<file path="src/rtl/shared_mem_port_ctrl_pkg.sv">
// Shared types and default widths for the shared memory port controller.
// State encoding is fixed at 2 bits.
package shared_mem_port_ctrl_pkg;

    localparam int DEF_NUM_PORTS       = 4;
    localparam int DEF_NUM_PORTS_WIDTH = 2;
    localparam int DEF_ADDR_WIDTH      = 16;
    localparam int DEF_DATA_WIDTH      = 32;

    typedef enum logic [1:0] {
        IDLE  = 2'd0,
        ISSUE = 2'd1,
        RESP  = 2'd2,
        DRAIN = 2'd3
    } ctrlState_e;

endpackage

</file>
<file path="src/rtl/shared_mem_port_ctrl_port_field_mux.sv">
// Selects one port's field out of a flattened per-port bus.
// Reused for address, write data and write enable.
module port_field_mux
    import shared_mem_port_ctrl_pkg::*;
#(
    parameter int NUM_PORTS       = DEF_NUM_PORTS,
    parameter int NUM_PORTS_WIDTH = DEF_NUM_PORTS_WIDTH,
    parameter int FIELD_WIDTH     = DEF_ADDR_WIDTH
) (
    input  logic [NUM_PORTS*FIELD_WIDTH-1:0] iBus,
    input  logic [NUM_PORTS_WIDTH-1:0]       iSel,
    output logic [FIELD_WIDTH-1:0]           oField
);

    always_comb begin
        oField = '0;
        for (int i = 0; i < NUM_PORTS; i++) begin
            if (iSel == NUM_PORTS_WIDTH'(i)) begin
                oField = iBus[i*FIELD_WIDTH +: FIELD_WIDTH];
            end
        end
    end

endmodule

</file>
<file path="src/rtl/shared_mem_port_ctrl.sv">
// Serialises arbiter grants onto a single shared memory port.
// One transaction per IDLE-ISSUE-RESP-DRAIN pass.
module shared_mem_port_ctrl
    import shared_mem_port_ctrl_pkg::*;
#(
    parameter int NUM_PORTS       = DEF_NUM_PORTS,
    parameter int NUM_PORTS_WIDTH = DEF_NUM_PORTS_WIDTH,
    parameter int ADDR_WIDTH      = DEF_ADDR_WIDTH,
    parameter int DATA_WIDTH      = DEF_DATA_WIDTH
) (
    input  logic                            iClk,
    input  logic                            iReset,
    input  logic                            iActive,
    input  logic [NUM_PORTS_WIDTH-1:0]      iSelected,
    output logic                            oPortBusy,
    input  logic [NUM_PORTS*ADDR_WIDTH-1:0] iAddr,
    input  logic [NUM_PORTS*DATA_WIDTH-1:0] iWriteData,
    input  logic [NUM_PORTS-1:0]            iWriteEnable,
    output logic                            oMemRequest,
    output logic [ADDR_WIDTH-1:0]           oMemAddr,
    output logic [DATA_WIDTH-1:0]           oMemWriteData,
    output logic                            oMemWriteEnable,
    input  logic                            iMemAck,
    input  logic [DATA_WIDTH-1:0]           iMemReadData,
    output logic [DATA_WIDTH-1:0]           oReadData,
    output logic [NUM_PORTS-1:0]            oReadValid,
    output logic [NUM_PORTS-1:0]            oWriteDone
);

    ctrlState_e state, stateNext;

    logic [NUM_PORTS_WIDTH-1:0] holdIdx, holdIdxD;
    logic                       holdWe, holdWeD;
    logic [ADDR_WIDTH-1:0]      selAddr, addrD;
    logic [DATA_WIDTH-1:0]      selData, wdataD, rdataD;
    logic [0:0]                 selWe;
    logic                       reqD, weD;
    logic [NUM_PORTS-1:0]       validD, doneD;
    logic                       legalGrant;

    port_field_mux #(
        .NUM_PORTS       (NUM_PORTS),
        .NUM_PORTS_WIDTH (NUM_PORTS_WIDTH),
        .FIELD_WIDTH     (ADDR_WIDTH)
    ) uAddrMux (
        .iBus   (iAddr),
        .iSel   (iSelected),
        .oField (selAddr)
    );

    port_field_mux #(
        .NUM_PORTS       (NUM_PORTS),
        .NUM_PORTS_WIDTH (NUM_PORTS_WIDTH),
        .FIELD_WIDTH     (DATA_WIDTH)
    ) uDataMux (
        .iBus   (iWriteData),
        .iSel   (iSelected),
        .oField (selData)
    );

    port_field_mux #(
        .NUM_PORTS       (NUM_PORTS),
        .NUM_PORTS_WIDTH (NUM_PORTS_WIDTH),
        .FIELD_WIDTH     (1)
    ) uWeMux (
        .iBus   (iWriteEnable),
        .iSel   (iSelected),
        .oField (selWe)
    );

    // Out-of-range indices only exist when NUM_PORTS is not a power of two.
    if (NUM_PORTS < (1 << NUM_PORTS_WIDTH)) begin : gRangeCheck
        assign legalGrant = iActive &&
            ({1'b0, iSelected} < (NUM_PORTS_WIDTH+1)'(NUM_PORTS));
    end else begin : gNoRangeCheck
        assign legalGrant = iActive;
    end

    always_ff @(posedge iClk or negedge iReset) begin
        if (!iReset) begin
            state <= IDLE;
        end else begin
            state <= stateNext;
        end
    end

    always_comb begin
        stateNext = state;
        unique case (state)
            IDLE:    if (legalGrant) stateNext = ISSUE;
            ISSUE:   if (iMemAck) stateNext = RESP;
            RESP:    stateNext = DRAIN;
            DRAIN:   stateNext = IDLE;
            default: stateNext = IDLE;
        endcase
    end

    always_comb begin
        holdIdxD = holdIdx;
        holdWeD  = holdWe;
        addrD    = oMemAddr;
        wdataD   = oMemWriteData;
        rdataD   = oReadData;
        reqD     = 1'b0;
        weD      = 1'b0;
        validD   = '0;
        doneD    = '0;
        unique case (state)
            IDLE: begin
                if (legalGrant) begin
                    holdIdxD = iSelected;
                    holdWeD  = selWe[0];
                    addrD    = selAddr;
                    wdataD   = selData;
                    reqD     = 1'b1;
                    weD      = selWe[0];
                end
            end
            ISSUE: begin
                if (iMemAck) begin
                    if (holdWe) begin
                        doneD[holdIdx] = 1'b1;
                    end else begin
                        validD[holdIdx] = 1'b1;
                        rdataD          = iMemReadData;
                    end
                end else begin
                    reqD = 1'b1;
                    weD  = holdWe;
                end
            end
            default: ;
        endcase
    end

    always_ff @(posedge iClk or negedge iReset) begin
        if (!iReset) begin
            holdIdx         <= '0;
            holdWe          <= 1'b0;
            oMemAddr        <= '0;
            oMemWriteData   <= '0;
            oMemRequest     <= 1'b0;
            oMemWriteEnable <= 1'b0;
            oReadData       <= '0;
            oReadValid      <= '0;
            oWriteDone      <= '0;
        end else begin
            holdIdx         <= holdIdxD;
            holdWe          <= holdWeD;
            oMemAddr        <= addrD;
            oMemWriteData   <= wdataD;
            oMemRequest     <= reqD;
            oMemWriteEnable <= weD;
            oReadData       <= rdataD;
            oReadValid      <= validD;
            oWriteDone      <= doneD;
        end
    end

    assign oPortBusy = (state == ISSUE) || (state == RESP);

endmodule
</file>
<file path="config.mk">
export PLATFORM = asap7
export DESIGN_NAME = shared_mem_port_ctrl
export DESIGN_NICKNAME = d
export VERILOG_FILES = /design/src/rtl/shared_mem_port_ctrl_pkg.sv /design/src/rtl/shared_mem_port_ctrl_port_field_mux.sv /design/src/rtl/shared_mem_port_ctrl.sv
export SDC_FILE = /design/constraint.sdc
export NUM_CORES = 1
export LEC_CHECK = 0
export BUFFER_PORTS_ARGS = -buffer_cell BUFx2_ASAP7_75t_R
export CORE_MARGIN = 2.5
export CORE_UTILIZATION = 51
export CORNER = TC
export CTS_BUF_LIST = BUFx8_ASAP7_75t_R
export CTS_CLUSTER_DIAMETER = 8
export DETAILED_ROUTE_END_ITERATION = 6
export GPL_TIMING_DRIVEN = 0
export PLACE_DENSITY = 0.84
export SLEW_MARGIN = 40
export SYNTH_ARGS = -nofsm -noshare
export SYNTH_HDL_FRONTEND = slang
export SYNTH_HIERARCHICAL = 1
export SYNTH_MINIMUM_KEEP_SIZE = 0
export SYNTH_SLANG_ARGS = --single-unit
</file>
<file path="constraint.sdc">
# times in ps, capacitances in fF
create_clock -name iClk -period 245 [get_ports iClk]
set_input_delay 36.75 -clock iClk [delete_from_list [all_inputs] [get_ports iClk]]
set_output_delay 36.75 -clock iClk [all_outputs]
set_load 0.5 [all_outputs]
</file>
==> flow_summary.yaml, run 1 <==
status:
  status: "finished clean"
final_layout:
  nNetsFinal: 1460
  antennaDiodeCount: 0
  final_layout_size_suffix_gt1_share_pct: 52.6
  layout-area-overhead-vs-synth_pct: 35.0
run:
  max_cap_viol_count: 0
power:
  power.leakage_nw: 97.6
  portion_of_total_power_attributed_to_sequential_cells_pct: 34.0
  pwr-share-clk_pct: 14.5
  power.internal_mw: 1.52
  power_density_mw_per_mm2: 17600
  ir_drop_mv: 5.32
  power.net_switching_uw: 801
  power_frac_comb_pct: 51.5
  netSwitchingFraction_pct: 34.5
timing:
  final.min_clock_period_ps: 238
  clock-skew-final_ps: 3.33
  timing.final.hold_violations: 0
  finalSetupViolCount: 0
  timing.final.crit_share_pct: 97.2
  finalWorstSetupSlack_ps: 6.97
  rsz0062_at_grt: "no"
  final-max-slew-violation-count: 0
  slew-limit-headroom_pct: 76.8
  hold-worst-slack_ps: 12.8
  fmaxAchievable_mhz: 4200
  tightest_slew_ps: 74.3
clock_network:
  number_of_h_tree_branching_levels: 3
  clkTransAtPathRegs_ps: 19
  clk_buf_depth: 2
  numClockSinks: 95
  cts_tree: "done"
  cts-root-buf: "BUFx8_ASAP7_75t_R"
  cts-buffers-inserted: 9
  clkLatencyLatePin_ps: 55
drt:
  detail_route.drc_violations: 0
  wl_per_cell_um: 2.29
  routed-via-count: 8520
  drt-total-wl_um: 3050
  post_drt_via_cell_ratio: 6.40
  remaining_antenna_violation_count: 0
  detail_route.first_pass.iterations: 3
  drtIter0Drc: 195
critical_path:
  r2r-end: "oMemWriteData[19]"
  worstSetupPathType: "reg -> out"
  critPathRequiredTime_ps: 208
  timing.critical_path.to_type: "output pin"
  critPathArrivalTime_ps: 201
  crit_path_max_fanout: 3
  cp_slowest_stage_delay_ps: 69
  critical_path.cell_chain: "BUFx6f, XOR2x2, BUFx2"
  cp-start-kind: "flip-flop"
  setup.reg_to_reg.worst_slack_ps: 14
  worst_r2r_startpoint: "state[1]"
  worst_r2r_path_depth: 5
  crit_path_top_delay_cell: "DFFASRHQNx1_ASAP7_75t_R"
yosys:
  synth.yosys.seq_area_share_pct: 36.9
  synth-seq-cells: 95
  synth.distinct_cells: 28
  synthCells: 790
  synth-warning-count: 35
  post_synth_instance_area_um2: 97.7
  synth_area_per_cell_um2: 0.124
placement:
  portBuffers: 324
  place_congestion: 0.577
  dpl_worst_slack_ps: -23.9
  detailed_place_hpwl_um: 2620
floorplan:
  die_w_um: 18.8
  floorplan.initialDensity_pct: 52.6
  io-pin-count: 325
  fp.dieArea_um2: 355
  floorplan.core_area_um2: 186
  chipHeight_um: 18.8
  placementRows: 50
min_path:
  worst_hold_path_type: "in -> async"
global_routing:
  grt_start_max_net_pins: 38
  globalRouteOverflowTotal: 0
  via_count_of_the_first_global_routing_pass: 8042
  wire_length_of_the_first_global_routing_pass_um: 4520
  global_route.usage.total_pct: 10.1
## power groups by stage
stage | registers [mW] | clock network (mW) | logic (mW)
final | 0.789 | 0.337 | 1.20
after global routing | 0.799 | 0.351 | 1.27
after CTS | 0.790 | 0.338 | 1.21
after detailed placement | 0.806 | 0 | 1.19
after global placement | 0.803 | 0 | 1.18
after floorplan | 0.797 | 0 | 0.771
## timing repair
| action | CTS | global route |
|---|---|---|
| cloned | 0 | 0 |
| hold buffers | 3 | 0 |
| setup endpoints to repair | 1 | 1 |
| setup buffers | 2 | 1 |
| resized for setup | 1 | 0 |
| hold endpoints to repair | 25 | 0 |
## cells by family after synthesis
| kind of cell | Yosys count | share of synthesized area (%) |
|---|---|---|
| DFF | 95 | 36.9 |
| and+or+nand+nor | 250 | 26.6 |
| buffers and inverters | 258 | 16.2 |
| other | 1 | 0.0448 |
| xor gates and xnor gates | 1 | 0.164 |
| AOI/OAI and AO/OA | 185 | 20.0 |
## layout by cell type (no fill, tap or decap), drive strengths merged, types with 9 or more instances in the layout
cell | Yosys | final
AND2 | 51 | 51
AND3 | 9 | 9
NAND2 | 99 | 99
AO21 | 81 | 81
TIEHI | 1 | 95
AND5 | 32 | 32
OA211 | 99 | 99
BUF | 59 | 401
INV | 199 | 204
DFFASRHQN | 95 | 95
NOR2 | 50 | 50
## worst max-delay path, delay by kind of cell, from the launching register on
kind | cells | cell delay [ps]
DFF | 1 | 69
buffers and inverters | 2 | 45
xor gates and xnor gates | 1 | 32
## final cells by class
type                       instances  area [µm²]
sequential                        95        36.0
clock inverter                     5       0.496
inverter                         199        8.76
timing repair buffer             332        24.8
tap                              100        2.92
fill                            1079        54.0
clock buffer                      11        1.92
buffer                            58        7.09
multi-input combinational        436        45.8
tie                               95        4.16
## routing by layer
metal	track usage [%]	wire length (µm)	vias to the layer above
M7	0	0	-
M6	0	0	0
M5	6.81	323	0
M4	7.98	601	173
M3	16.0	1140	773
M2	19.7	980	4286
M1	-	-	3288
## synthesized netlist by cell type
cell type	instances	area [µm²]
AND2x2_ASAP7_75t_R	51	4.46
AND3x1_ASAP7_75t_R	8	0.700
AND3x4_ASAP7_75t_R	1	0.204
AND4x1_ASAP7_75t_R	2	0.204
AND5x1_ASAP7_75t_R	32	3.73
AO21x1_ASAP7_75t_R	52	4.55
AO21x2_ASAP7_75t_R	29	2.96
AOI21x1_ASAP7_75t_R	1	0.117
BUFx12f_ASAP7_75t_R	11	2.89
BUFx2_ASAP7_75t_R	30	2.19
BUFx3_ASAP7_75t_R	9	0.787
BUFx4f_ASAP7_75t_R	2	0.233
BUFx6f_ASAP7_75t_R	7	1.02
DFFASRHQNx1_ASAP7_75t_R	95	36.0
INVx1_ASAP7_75t_R	196	8.57
INVx2_ASAP7_75t_R	2	0.117
INVx3_ASAP7_75t_R	1	0.0729
NAND2x1_ASAP7_75t_R	99	8.66
NAND3x2_ASAP7_75t_R	1	0.292
NOR2x1_ASAP7_75t_R	1	0.0875
NOR2x2_ASAP7_75t_R	49	7.14
OA211x2_ASAP7_75t_R	99	11.5
OA21x2_ASAP7_75t_R	4	0.408
OR2x2_ASAP7_75t_R	3	0.262
OR3x1_ASAP7_75t_R	2	0.175
OR4x2_ASAP7_75t_R	1	0.117
TIEHIx1_ASAP7_75t_R	1	0.0437
XOR2x2_ASAP7_75t_R	1	0.160
## flip-flops by register name (all words and copies together) (netlist names)
register,flops
oMemWriteEnable,1
holdWe,1
oReadData,32
state,2
holdIdx,2
oWriteDone,4
oMemRequest,1
oReadValid,4
oMemWriteData,32
oMemAddr,16
## per-stage QoR
stage,cells,power (mW),utilization (%),area (µm²),setup TNS [ps]
floorplan,884,1.57,-,102,0
global placement,1308,1.98,69.1,128,-630
detailed placement,1310,2.00,69.4,129,-648
CTS,1330,2.33,70.9,132,0
global route,1331,2.42,71.0,132,0
finish,1331,2.32,71.0,132,0
## worst max-delay path by stage
stage,startpoint,end,slack [ps],cells past startpoint
finish,state[1],oPortBusy,7,3
detailed placement,iSelected[0],oMemWriteData[19],-24,7
global route,state[1],oPortBusy,2,3
global placement,iSelected[0],oMemWriteData[19],-25,7
floorplan,state[1],oReadData[27],26,4
CTS,state[1],oPortBusy,2,3
(Power assumes the default switching activity.)
==> inputs of run 2 (changes only) <==
Settings changed: ABC_AREA from default to 1, CORE_UTILIZATION 51 to 54, PLACE_DENSITY 0.84 to 0.85.
==> run 2 against run 1 <==
Sequential cell count unchanged. Die area up 14%. Non-clock buffer count up 7. Via count up 7.6%. Worst hold slack worse by 11 ps. Clock power down 7.4%. Utilization about the same. Combinational power up 9%. Sequential power up 8.9%. Sequential share of layout area down 4.6 points. Design area up 20%. First-iteration DRC count down 33%.
==> flow_summary.yaml, run 2 <==
global_routing:
  global_route.usage.total_pct: 9.67
  via_count_of_the_first_global_routing_pass: 9183
  globalRoute.busiestLayer: "M2"
  grt_start_max_net_pins: 44
  globalRoutem2Util_pct: 17.5
  global_route_track_usage_on_m3_pct: 17.3
  grtUsagem4_pct: 5.81
  wire_length_of_the_first_global_routing_pass_um: 4970
  globalRouteOverflowTotal: 0
drt:
  wl_m3_um: 1390
  detail_route.first_pass.iterations: 4
  drtIter0Drc: 130
  detail_route.drc_violations: 0
  wl_per_cell_um: 2.16
  post_drt_via_cell_ratio: 6.02
  routed-via-count: 9165
  drt-total-wl_um: 3290
  detailroute.wirelength.m4_um: 454
  remaining_antenna_violation_count: 0
  route.layer.m2.wl_um: 1020
critical_path:
  cp-start-kind: "flip-flop"
  timing.critical_path.to_type: "flip-flop"
  critPathArrivalTime_ps: 267
  crit_path_max_fanout: 10
  critPathRequiredTime_ps: 282
  worstSetupPathType: "reg -> reg"
timing:
  slew-limit-headroom_pct: 73.5
  final.min_clock_period_ps: 231
  rsz0062_at_grt: "no"
  clock-skew-final_ps: 2.60
  tightest_slew_ps: 85.0
  final-max-slew-violation-count: 0
  finalSetupViolCount: 0
  fmaxAchievable_mhz: 4340
  setup_tns_ps: 0
  timing.final.crit_share_pct: 94.1
  timing.final.hold_violations: 0
  finalWorstSetupSlack_ps: 14.4
  hold-worst-slack_ps: 2.18
power:
  power.leakage_nw: 110
  power_density_mw_per_mm2: 15700
  pwr-share-clk_pct: 12.6
  power.net_switching_mw: 1.03
  power.internal_mw: 1.46
  ir_drop_mv: 6.41
  portion_of_total_power_attributed_to_sequential_cells_pct: 34.6
  power_frac_comb_pct: 52.9
  netSwitchingFraction_pct: 41.4
final_layout:
  reg.largest.list: "oMemWriteData (32), oReadData (32), oMemAddr (16)"
  antennaDiodeCount: 0
  utilization_after_layout_pct: 71.0
  mostFrequentLayoutCell: "BUFx2_ASAP7_75t_R"
  layout_common_cells: "BUFx2_ASAP7_75t_R, INVx1_ASAP7_75t_R, NOR3x1_ASAP7_75t_R"
  final_layout_size_suffix_gt1_share_pct: 38.7
  nNetsFinal: 1642
  layout-area-overhead-vs-synth_pct: 28.2
yosys:
  synth.yosys.seq_area_share_pct: 29.1
  synth_area_per_cell_um2: 0.128
  post_synth_xor_area_fraction_pct: 0.129
  synth_simple_gate_area_share_pct: 47.3
  combinational_family_with_the_most_area_after_synthesis: "simple AND/OR/NAND/NOR gates"
  synth_top_cell_by_area: "DFFASRHQNx1_ASAP7_75t_R"
  post_synth_most_frequent_cells: "INVx1_ASAP7_75t_R, NOR3x1_ASAP7_75t_R, NOR2x1_ASAP7_75t_R"
  netlist_top_cells_area: "DFFASRHQNx1_ASAP7_75t_R, NOR3x1_ASAP7_75t_R, NOR2x2_ASAP7_75t_R"
  synth-adder-area-share_pct: 0
  synthFlopType: "DFFASRHQNx1_ASAP7_75t_R"
  synth-warning-count: 35
  synthCells: 969
  synth_top_area_share_pct: 29.1
  synth-seq-cells: 95
  synth-compound-area-share_pct: 8.17
  post_synth_instance_area_um2: 124
  postSynth.asyncResetShare_pct: 100
  synthMostInstantiatedCell: "INVx1_ASAP7_75t_R"
  synth.distinct_cells: 26
clock_network:
  number_of_h_tree_branching_levels: 3
  cts-buffers-inserted: 9
  clkLatencyLatePin_ps: 55
  clkTransAtPathRegs_ps: 21
  clk_buf_depth: 2
  cts_tree: "done"
  cts-root-buf: "BUFx8_ASAP7_75t_R"
  numClockSinks: 95
  cts_resized: 0
placement:
  detailed_place_hpwl_um: 2870
  dpl_worst_slack_ps: -22.6
  place_congestion: 0.559
  portBuffers: 324
run:
  max_cap_viol_count: 0
floorplan:
  die_w_um: 20.1
  chipHeight_um: 20.1
  floorplan.initialDensity_pct: 55.4
  floorplan.core_area_um2: 224
  io-pin-count: 325
  placementRows: 55
  fp.dieArea_um2: 406
status:
  status: "finished clean"
min_path:
  worst_hold_path_type: "in -> reg"
==> run 2: changes by cell type in the layout (fill, tap and decap cells not counted), moves of 45 or more <==
cell / delta
NOR3x1_ASAP7_75t_R: +129
NOR2x1_ASAP7_75t_R: +99
OA211x2_ASAP7_75t_R: -99
OAI21x1_ASAP7_75t_R: +53
AO21x1_ASAP7_75t_R: -51
AND3x1_ASAP7_75t_R: +50
AND2x2_ASAP7_75t_R: -48
INVx1_ASAP7_75t_R: +45
==> run 2: through the flow <==
step	total power, mW	std cells	area, µm²
floorplan	1.75	1063	128
global placement	2.16	1497	155
detailed placement	2.19	1499	156
CTS	2.51	1520	159
global route	2.59	1522	159
finish	2.49	1522	159
==> run 2: path summary, 6_finish.rpt <==
check                           cells past startpoint  slack [ps]              from                 to
worst max-delay path                                7          14          state[1]  oMemWriteData[16]
worst min-delay path                                3           2  iMemReadData[11]      oReadData[11]
worst max register to register                      7          14          state[1]  oMemWriteData[16]
worst min register to register                      1          55  oMemWriteData[9]   oMemWriteData[9]
max in group asynchronous                           3         187            iReset           state[1]
min in group asynchronous                           3          12            iReset      oReadData[13]
==> run 2: worst max-delay path, cell delays in order, from the launching register on <==
cell and delay, ps:
DFFASRHQNx1_ASAP7_75t_R 67, BUFx3_ASAP7_75t_R 24, AND3x1_ASAP7_75t_R 23, BUFx3_ASAP7_75t_R 24, BUFx12f_ASAP7_75t_R 24, BUFx12f_ASAP7_75t_R 23, NAND2x1_ASAP7_75t_R 12, OAI21x1_ASAP7_75t_R 9
==> run 2: kinds of logic after synthesis <==
group	Yosys count
simple gates	477
xor+xnor	1
flops	95
compound gates	87
buf+inv	308
other cells	1
==> run 2: timing repair <==
action / 4_1_cts / 5_1_grt
endpoints found under the hold margin: 19 / 2
endpoints found under the setup margin: 1 / 0
hold buffers: 2 / 2
setup buffers: 4 / 0
==> run 2: routing by layer <==
metal | vias to the layer above | part of all wire (%)
M6 | 2 | 0
M3 | 590 | 42
M2 | 4711 | 31
M1 | 3658 | -
M7 | - | 0
M4 | 202 | 14
M5 | 2 | 13
==> run 2: area by class of cell <==
cell class              count  area (µm²)
tie cells                  95        4.16
multi-input cells         565        68.8
clock inverters             6       0.977
inverters                 245        10.9
well taps                 110        3.21
repair buffers            334        25.1
flip-flops and latches     95        36.0
plain buffers              63        8.09
clock buffers               9        1.57
fillers                  1205        64.9
==> run 2: power by group through the flow <==
stage / clock network (mW) / logic (mW) / registers [mW]
floorplan: 0 / 0.886 / 0.863
global placement: 0 / 1.29 / 0.877
detailed placement: 0 / 1.31 / 0.880
CTS: 0.315 / 1.33 / 0.861
global route: 0.329 / 1.39 / 0.872
finish: 0.312 / 1.31 / 0.859
==> inputs of run 3 (changes only) <==
Clock period 245 ps to 257 ps, I/O delays scaled along.
==> run 3 against run 2 <==
Clock skew barely moved. Clock power fell by 4%. Non-clock buffer count fell by 4. Die area did not move. Sequential share of layout area barely moved. Utilization fell by 0.14 points. Sequential power fell by 4.2%. Sequential cell count did not move. Critical path type is now reg -> out.
==> flow_summary.yaml, run 3 (synthesis results as in run 2) <==
status:
  status: "finished clean"
placement:
  detailed_place_hpwl_um: 2870
  portBuffers: 324
  place_congestion: 0.559
timing:
  final-max-slew-violation-count: 0
  setup_tns_ps: 0
  hold-worst-slack_ps: 4.30
  clock-skew-final_ps: 2.55
  finalSetupViolCount: 0
  final.min_clock_period_ps: 247
  timing.final.crit_share_pct: 96.2
  fmaxAchievable_mhz: 4050
  slew-limit-headroom_pct: 73.6
  tightest_slew_ps: 84.3
  rsz0062_at_grt: "no"
  timing.final.hold_violations: 0
min_path:
  worst_hold_path_type: "in -> reg"
  hold_start: "iMemReadData[7]"
  whs_path_depth: 3
  timing.hold.worst_endpoint: "oReadData[7]"
critical_path:
  worstSetupPathType: "reg -> out"
  setup.reg_to_reg.worst_slack_ps: 22
  cp-start-kind: "flip-flop"
  crit_path_max_fanout: 5
  critPathRequiredTime_ps: 218
  critPathArrivalTime_ps: 209
  r2r-end: "oMemWriteData[16]"
  worst_r2r_path_depth: 7
  worst_r2r_startpoint: "state[1]"
  timing.critical_path.to_type: "output pin"
floorplan:
  die_w_um: 20.1
  floorplan.core_area_um2: 224
  io-pin-count: 325
  placementRows: 55
  fp.dieArea_um2: 406
  chipHeight_um: 20.1
  floorplan.initialDensity_pct: 55.4
final_layout:
  nNetsFinal: 1638
  reg.largest.list: "oMemWriteData (32), oReadData (32), oMemAddr (16)"
  layout-area-overhead-vs-synth_pct: 27.9
  final_layout_size_suffix_gt1_share_pct: 38.6
  layout_common_cells: "BUFx2_ASAP7_75t_R, INVx1_ASAP7_75t_R, NOR3x1_ASAP7_75t_R"
  antennaDiodeCount: 0
  mostFrequentLayoutCell: "BUFx2_ASAP7_75t_R"
  fillers: 1210
drt:
  drtIter0Drc: 139
  detail_route.drc_violations: 0
  routed-via-count: 9108
  detail_route.first_pass.iterations: 4
  wl_per_cell_um: 2.17
  post_drt_via_cell_ratio: 6.00
  drt-total-wl_um: 3290
  remaining_antenna_violation_count: 0
global_routing:
  globalRoute.busiestLayer: "M2"
  global_route.usage.total_pct: 9.66
  global_route_track_usage_on_m3_pct: 17.3
  grt_start_max_net_pins: 44
  globalRouteOverflowTotal: 0
  wire_length_of_the_first_global_routing_pass_um: 4970
  via_count_of_the_first_global_routing_pass: 9157
  globalRoutem2Util_pct: 17.5
  grtUsagem4_pct: 5.81
clock_network:
  number_of_h_tree_branching_levels: 3
  clkLatencyLatePin_ps: 54
  cts-buffers-inserted: 9
  clk_buf_depth: 2
  cts_tree: "done"
  cts-root-buf: "BUFx8_ASAP7_75t_R"
  clkTransAtPathRegs_ps: 20
  numClockSinks: 95
  cts_resized: 0
power:
  power.leakage_nw: 110
  ir_drop_mv: 6.09
  power_density_mw_per_mm2: 14900
  power_total_mw: 2.36
run:
  max_cap_viol_count: 0
[run 3: cell types whose count changed in the layout (fill, tap and decap cells not counted)]
| cell | delta |
|---|---|
| BUFx3_ASAP7_75t_R | -2 |
| BUFx2_ASAP7_75t_R | -2 |
[run 3: layout make-up]
class / instances / area [µm²] / area share, %
Buffer: 63 / 8.09 / 5.11
Clock buffer: 9 / 1.57 / 0.993
Clock inverter: 6 / 0.977 / 0.616
Inverter: 245 / 10.9 / 6.87
Multi-Input combinational cell: 565 / 68.8 / 43.4
Sequential cell: 95 / 36.0 / 22.7
Tap cell: 110 / 3.21 / 2.02
Tie cell: 95 / 4.16 / 2.62
Timing Repair Buffer: 330 / 24.7 / 15.6
[run 3: critical path, stage by stage (launching register included)]
cell and delay [ps]:
DFFASRHQNx1_ASAP7_75t_R 79, XNOR2x2_ASAP7_75t_R 46, INVx1_ASAP7_75t_R 9, BUFx2_ASAP7_75t_R 19
[run 3: how the worst max path moves through the flow]
stage                  from                end  slack [ps]  cells past startpoint
2_1_floorplan      state[1]  oMemWriteData[10]          38                      6
3_3_place_gp   iSelected[0]       oMemAddr[11]          -7                     10
3_5_place_dp   iSelected[0]       oMemAddr[11]         -12                     10
4_1_cts            state[1]          oPortBusy           2                      3
5_1_grt            state[0]          oPortBusy           2                      3
6_report           state[0]          oPortBusy          10                      3
[run 3: what timing repair did]
item	CTS	global route
hold endpoints to repair	19	0
setup buffers	0	2
setup endpoints to repair	0	1
hold buffers	2	0
[run 3: metal layers]
layer  wire length [µm]  part of all wire [%]
M2                 1010                    31
M3                 1380                    42
M4                  461                    14
M5                  441                    13
M6                    0                     0
M7                    0                     0
[run 3: per-stage QoR]
| step | instance area [µm²] | setup WS [ps] | std cells | utilization [%] |
|---|---|---|---|---|
| after floorplan | 128 | 37.5 | 1063 | - |
| after global placement | 155 | -7.46 | 1497 | 69.2 |
| after detailed placement | 156 | -12.4 | 1499 | 69.6 |
| after CTS | 158 | 1.96 | 1516 | 70.8 |
| after global routing | 158 | 2.38 | 1518 | 70.8 |
| final | 158 | 9.84 | 1518 | 70.8 |
[run 3: power breakdown]
part | leakage, nW | internal (mW) | switching, mW
logic | 90.6 | 0.546 | 0.696
clock network | 2.78 | 0.133 | 0.165
registers | 16.4 | 0.703 | 0.119
total | 110 | 1.38 | 0.980
